==> src/rtl/seq_bit_serializer.sv <==
// Parallel-in, MSB-first serial-out pattern feeder with per-bit hold divider and strobe.
// Optional feature: define SERIAL_LOOP_EN to repeat the pattern until STOP is seen.
module seq_bit_serializer #(
    parameter int unsigned WIDTH      = 8,
    parameter int unsigned DIV_CYCLES = 1
) (
    input  logic                       CLK,
    input  logic                       RESET,
    input  logic                       LOAD,
`ifdef SERIAL_LOOP_EN
    input  logic                       STOP,
`endif
    input  logic [WIDTH-1:0]           PATTERN,
    output logic                       BIT_OUT,
    output logic                       BIT_STROBE,
    output logic                       BUSY,
    output logic                       DONE,
    output logic [$clog2(WIDTH+1)-1:0] bitCount
);

    localparam int unsigned CW = $clog2(WIDTH + 1);
    localparam int unsigned DW = (DIV_CYCLES > 1) ? $clog2(DIV_CYCLES) : 1;

    localparam logic [1:0] ST_IDLE  = 2'd0;
    localparam logic [1:0] ST_SHIFT = 2'd1;
    localparam logic [1:0] ST_DONE  = 2'd2;

    localparam logic [CW-1:0] CNT_LAST = CW'(WIDTH);
    localparam logic [DW-1:0] DIV_LAST = DW'(DIV_CYCLES - 1);

    logic [1:0]       state_q, state_d;
    logic [WIDTH-1:0] shreg_q, shreg_d;
    logic             bit_q, bit_d;
    logic             strobe_q, strobe_d;
    logic             done_q, done_d;
    logic [CW-1:0]    cnt_q, cnt_d;
    logic [DW-1:0]    div_q, div_d;
`ifdef SERIAL_LOOP_EN
    logic [WIDTH-1:0] pat_q, pat_d;
    logic             stop_seen_q, stop_seen_d;
`endif

    always_comb begin
        state_d  = state_q;
        shreg_d  = shreg_q;
        bit_d    = bit_q;
        strobe_d = 1'b0;
        done_d   = 1'b0;
        cnt_d    = cnt_q;
        div_d    = div_q;
`ifdef SERIAL_LOOP_EN
        pat_d       = pat_q;
        stop_seen_d = stop_seen_q;
`endif
        case (state_q)
            ST_IDLE: begin
                if (LOAD) begin
                    shreg_d  = PATTERN;
                    bit_d    = PATTERN[WIDTH-1];
                    strobe_d = 1'b1;
                    cnt_d    = CW'(1);
                    div_d    = '0;
                    state_d  = ST_SHIFT;
`ifdef SERIAL_LOOP_EN
                    pat_d       = PATTERN;
                    stop_seen_d = 1'b0;
`endif
                end
            end
            ST_SHIFT: begin
`ifdef SERIAL_LOOP_EN
                stop_seen_d = stop_seen_q | STOP;
`endif
                if (div_q != DIV_LAST) begin
                    div_d = div_q + DW'(1);
                end else if (cnt_q != CNT_LAST) begin
                    shreg_d  = shreg_q << 1;
                    bit_d    = shreg_q[WIDTH-2];
                    strobe_d = 1'b1;
                    cnt_d    = cnt_q + CW'(1);
                    div_d    = '0;
                end else begin
                    state_d = ST_DONE;
                    bit_d   = 1'b0;
                    done_d  = 1'b1;
                    div_d   = '0;
`ifdef SERIAL_LOOP_EN
                    // No STOP this pass: restart from the captured pattern without a gap.
                    if (!(stop_seen_q | STOP)) begin
                        state_d     = ST_SHIFT;
                        shreg_d     = pat_q;
                        bit_d       = pat_q[WIDTH-1];
                        strobe_d    = 1'b1;
                        cnt_d       = CW'(1);
                        stop_seen_d = 1'b0;
                    end
`endif
                end
            end
            ST_DONE: begin
                state_d = ST_IDLE;
            end
            default: begin
                state_d = ST_IDLE;
            end
        endcase
    end

    always_ff @(posedge CLK) begin
        if (RESET) begin
            state_q  <= ST_IDLE;
            shreg_q  <= '0;
            bit_q    <= 1'b0;
            strobe_q <= 1'b0;
            done_q   <= 1'b0;
            cnt_q    <= '0;
            div_q    <= '0;
`ifdef SERIAL_LOOP_EN
            pat_q       <= '0;
            stop_seen_q <= 1'b0;
`endif
        end else begin
            state_q  <= state_d;
            shreg_q  <= shreg_d;
            bit_q    <= bit_d;
            strobe_q <= strobe_d;
            done_q   <= done_d;
            cnt_q    <= cnt_d;
            div_q    <= div_d;
`ifdef SERIAL_LOOP_EN
            pat_q       <= pat_d;
            stop_seen_q <= stop_seen_d;
`endif
        end
    end

    assign BIT_OUT    = bit_q;
    assign BIT_STROBE = strobe_q;
    assign BUSY       = (state_q == ST_SHIFT);
    assign DONE       = done_q;
    assign bitCount   = cnt_q;

endmodule
==> config.mk <==
export PLATFORM = ihp-sg13g2
export DESIGN_NAME = seq_bit_serializer
export DESIGN_NICKNAME = d
export VERILOG_FILES = /design/src/rtl/seq_bit_serializer.sv
export SDC_FILE = /design/constraint.sdc
export NUM_CORES = 1
export LEC_CHECK = 0
export BUFFER_PORTS_ARGS = -buffer_cell sg13g2_buf_1
export CAP_MARGIN = 10
export CORE_AREA = 17 17 80 83
export CTS_BUF_LIST = sg13g2_buf_16
export DETAILED_ROUTE_END_ITERATION = 12
export DIE_AREA = 0 0 97 100
export PLACE_DENSITY = 0.71
export SLEW_MARGIN = 20
export SYNTH_ARGS = -nofsm -noshare
export SYNTH_HDL_FRONTEND = slang
export SYNTH_SLANG_ARGS = --single-unit
==> constraint.sdc <==
create_clock -name CLK -period 1.05 [get_ports CLK]
set_input_delay 0.105 -clock CLK [delete_from_list [all_inputs] [get_ports CLK]]
set_output_delay 0.105 -clock CLK [all_outputs]
set_load 0.1 [all_outputs]
After elaboration in Yosys (flattened, before gate mapping)
Index checks and enable logic that the tools add are counted.

Eq/ne operators: 6. Bitwise operators: 1. Muxes and demuxes: 24. Reduce and logical (&&, ||, !) cells: 7. Add/sub/neg operators: 2.

Operators with widths (number): $mux 7 (3); $pmux 7 s2 (1); $mux 4 (3); $mux 1 (9); $pmux 4 s2 (1); $mux 2 (3); $ne 2x2->1 const B (3); $pmux 1 s2 (3); $reduce_and 3->1 (2); $add 4x1->4 const B (1); $ne 4x4->1 const B (1); $pmux 2 s2 (1); $reduce_and 4->1 (1); $reduce_or 3->1 (1); $eq 2x1->1 const B (1); $logic_not 2->1 (1); $ne 2x1->1 const B (1); $reduce_and 2->1 (1); $reduce_bool 2->1 (1); $add 1x1->1 const B (1); $not 1->1 (1).

Output and inout port bits: 8. Bits of input ports: 11. Flip-flop bits (word level): 17. Word-level logic and storage cells: 47.

Logic depth before layout (Yosys ltp)
Depth in word-level cells: 4. Mapped depth: 6.

Least setup slack after synthesis
No wires, ideal clock.

Path kind: register -> register. From: reg cnt_q[0] (netlist: bitCount[0]). To: reg shreg_q[1]. Stages on the path, launching flop included: 6. Path slack: -0.174 ns. Period minus slack after synthesis: 1.224 ns. Buffers on the path: 1. Arrival time: 1.086 ns. Required time: 0.912 ns. Cells stage by stage: dfrbpq_1 -> nand2b_2 -> o21ai_1 -> buf_4 -> nand2_2 -> a221oi_1.

Longest elaborated chain between the ends: 3.

RTL lines: start: declaration (line 36) `logic [CW-1:0] cnt_q, cnt_d;`; start signal: assignment (line 128) `cnt_q <= cnt_d;`; $ne 4x4->1 (line 76) `end else if (cnt_q != CNT_LAST) begin`; $ne 2x1->1 (no line); $reduce_and 4->1 (no line); end signal: assignment (line 124) `shreg_q <= shreg_d;`; end: declaration (line 32) `logic [WIDTH-1:0] shreg_q, shreg_d;`.

Every way passes these cells. A chain may end at the register's enable or synchronous reset.

Worst setup path in the final report
From: reg state_q[1]. To: out BUSY.

Longest elaborated chain between the ends: 1.

RTL lines: start: declaration (line 31) `logic [1:0] state_q, state_d;`; start signal: assignment (line 123) `state_q <= state_d;`; $eq 2x1->1 (line 139) `assign BUSY = (state_q == ST_SHIFT);`; end: declaration (line 16) `output logic BUSY,`.

Every way passes these cells.

==> flow_summary.ini <==
[clock_tree]
cts_root_buffer = buf_16
path_clk_slew_ns = 0.02
clock_path_buffers = 2
cts_buffers = 5
cts.sinks = 16
clock_latency_ns = 0.13
cts_tree = done
cts_max_level = 2

[setup_path]
startpoint_type = flop
path_class = flop to output pin
path_max_fanout = 8
cp_num_buf_inv = 3
crit_chain = nand2b_2 -> inv_4 -> buf_1 -> buf_4
cp_slowest_cell = buf_4
end_kind = output pin
crit_family = buffers and inverters
cpPeakStageDelay_ns = 0.22
crit_arrival_ns = 0.89
critPathRequiredTime_ns = 0.94

[timing]
fin_crit_sh = 0.9451
tightest_slew_ns = 0.4193
finalSetupViolations = 0
fanout_violations = 0
clock_skew_ns = 0.0008451
layout_setup_ws_ns = 0.05761
post-route-min-period_ns = 0.9924
max_slew_margin = 0.8328
hold_slack_ns = 0.1487
hold_violations = 0
final_max_slew_viol_count = 0
fmaxAchievable_mhz = 1008

[logic_synthesis]
ys_top_cells_by_area = dfrbpq_1 (53%), a221oi_1 (6.8%), a21oi_1 (5.5%), nand2b_1 (4.3%), o21ai_1 (4.3%)
yosysWarnings = 1
yosysUniqueCellTypes = 23
ys_seq_area_frac = 0.5281
synth.cell_area_mm2 = 0.001484
syn_avg_cell_area_um2 = 17.46
synth_top_area_share = 0.5281
synth_commonest_cells = dfrbpq_1 (16), a21oi_1 (9), nor2_1 (8)
synthFlopType = dfrbpq_1
yosysMostFrequentCell = dfrbpq_1
synth_seq_cells = 16
yosysTopAreaCell = dfrbpq_1
syn_inst = 85

[floorplan]
tap_cells = 0
io_pins = 19
core_region_area_mm2 = 0.003774
die_w_um = 97
start_util = 0.3933
core.rowCount = 16
dieArea_mm2 = 0.009700
die_y_um = 100

[detailed_routing]
viasPerCell = 5.224
wl_metal3_mm = 1.120
routedWlPerCell_um = 19.65
totalWireLength_mm = 2.633
drc = 0
wl_metal4_um = 40
wl_metal2_mm = 1.472
vias = 700
drt_first_iter_violations = 35
ant_nets = 0
first_pass_iters = 4

[global_routing]
grt_pass1_wl_mm = 4.348
antenna_found_initial = 0
grt_start_max_net_pins = 9
grt_use_total = 0.04346
grt_pass1_vias = 715
grt_overflow_total = 0

[power_and_ir_drop]
vdd_drop_max_mv = 8.192
p_leak_uw = 0.1186
p_per_area_mw_per_mm2 = 1002

[cells_and_area]
n_antenna_cell = 0
fillers = 230
finish.net_count = 145
syn2layout_area_growth_pct = 36.06
drive_gt1_frac = 0.1866

[placement]
place_ws_ns = -0.005404
hpwl_mm = 1.991
place_congestion = 0.4894
io_buffers = 18

[hold_path]
hp-class = input pin to flop

[run_status]
status = complete, no violations

[run]
drv_cap = 0
-- path summary, 6_finish.rpt --
check	from	to	slack [ns]	depth (start not counted)
min reg2reg	BIT_OUT	BIT_OUT	0.31	2
min	PATTERN[0]	shreg_q[0]	0.15	3
max	state_q[1]	BUSY	0.06	4
max reg2reg	bitCount[1]	shreg_q[2]	0.07	5
-- per-stage QoR --
step                      utilization   TNS (ns)  area [µm²]  power [µW]  cells
after global placement         0.4611          0        1740        1095    122
after detailed placement       0.4611  -0.006177        1740        1100    122
after CTS                      0.5279          0        1992        2026    131
after floorplan                     -          0        1600        1057    100
final                          0.5351          0        2019        2024    134
after global routing           0.5351   -0.01328        2019        2081    134
-- kinds of logic (layout without fill, tap and decap cells) --
kind of cell / after synthesis / after routing / synth area share
DFF: 16 / 16 / 0.5281
buffers and inverters: 7 / 41 / 0.05990
AOI/OAI and AO/OA: 23 / 23 / 0.1663
and+or+nand+nor: 38 / 38 / 0.2408
other: 1 / 16 / 0.004890
-- worst min-delay path: stages --
cell	delay [ns]
buf_1	0.05
nand2_1	0.03
a21oi_1	0.05
-- power breakdown --
group          internal, µW  total, µW  switching, µW
clock                   697        918            221
combinational          69.7        207            137
sequential              883        899           15.6
-- registers in the layout, indices dropped and copies added (netlist names) --
| signal | count |
|---|---|
| BIT_OUT | 1 |
| BIT_STROBE | 1 |
| DONE | 1 |
| bitCount | 4 |
| shreg_q | 7 |
| state_q | 2 |
-- cell type report --
type | count | area, µm² | share of cell area
inverter | 3 | 21.77 | 0.01078
tie | 16 | 116.1 | 0.05750
multi-input combinational | 61 | 604.2 | 0.2992
clock inverter | 2 | 10.89 | 0.005391
timing repair buffer | 31 | 246.8 | 0.1222
sequential | 16 | 792.9 | 0.3926
clock buffer | 5 | 226.8 | 0.1123
-- timing repair --
action                                 in CTS  in global routing
resized for setup                           0                  2
endpoints found under the hold margin       0                  0
setup buffers                               2                  3
pin swaps                                   1                  3
setup endpoints to repair                   4                  8
hold buffers                                0                  0
-- placed cells by master, fill, tap and decap left out, types with 4 or more instances in the layout --
cell type / netlist / layout
buf_2: 0 / 8
nand2b_1: 7 / 7
tiehi: 1 / 16
nand3_1: 5 / 5
a21oi_1: 9 / 9
o21ai_1: 7 / 7
inv_1: 2 / 4
dfrbpq_1: 16 / 11
buf_16: 0 / 5
nor2_1: 8 / 8
dfrbpq_2: 0 / 5
buf_1: 0 / 22
a221oi_1: 7 / 7
-- metal layers --
layer / vias to the layer above / track usage / part of all wire
Metal1: 400 / - / -
Metal2: 288 / 0.1220 / 0.56
Metal3: 12 / 0.06115 / 0.43
Metal4: 0 / 0 / 0.015
Metal5: - / 0 / 0
Power figures use the tool's default switching activity.
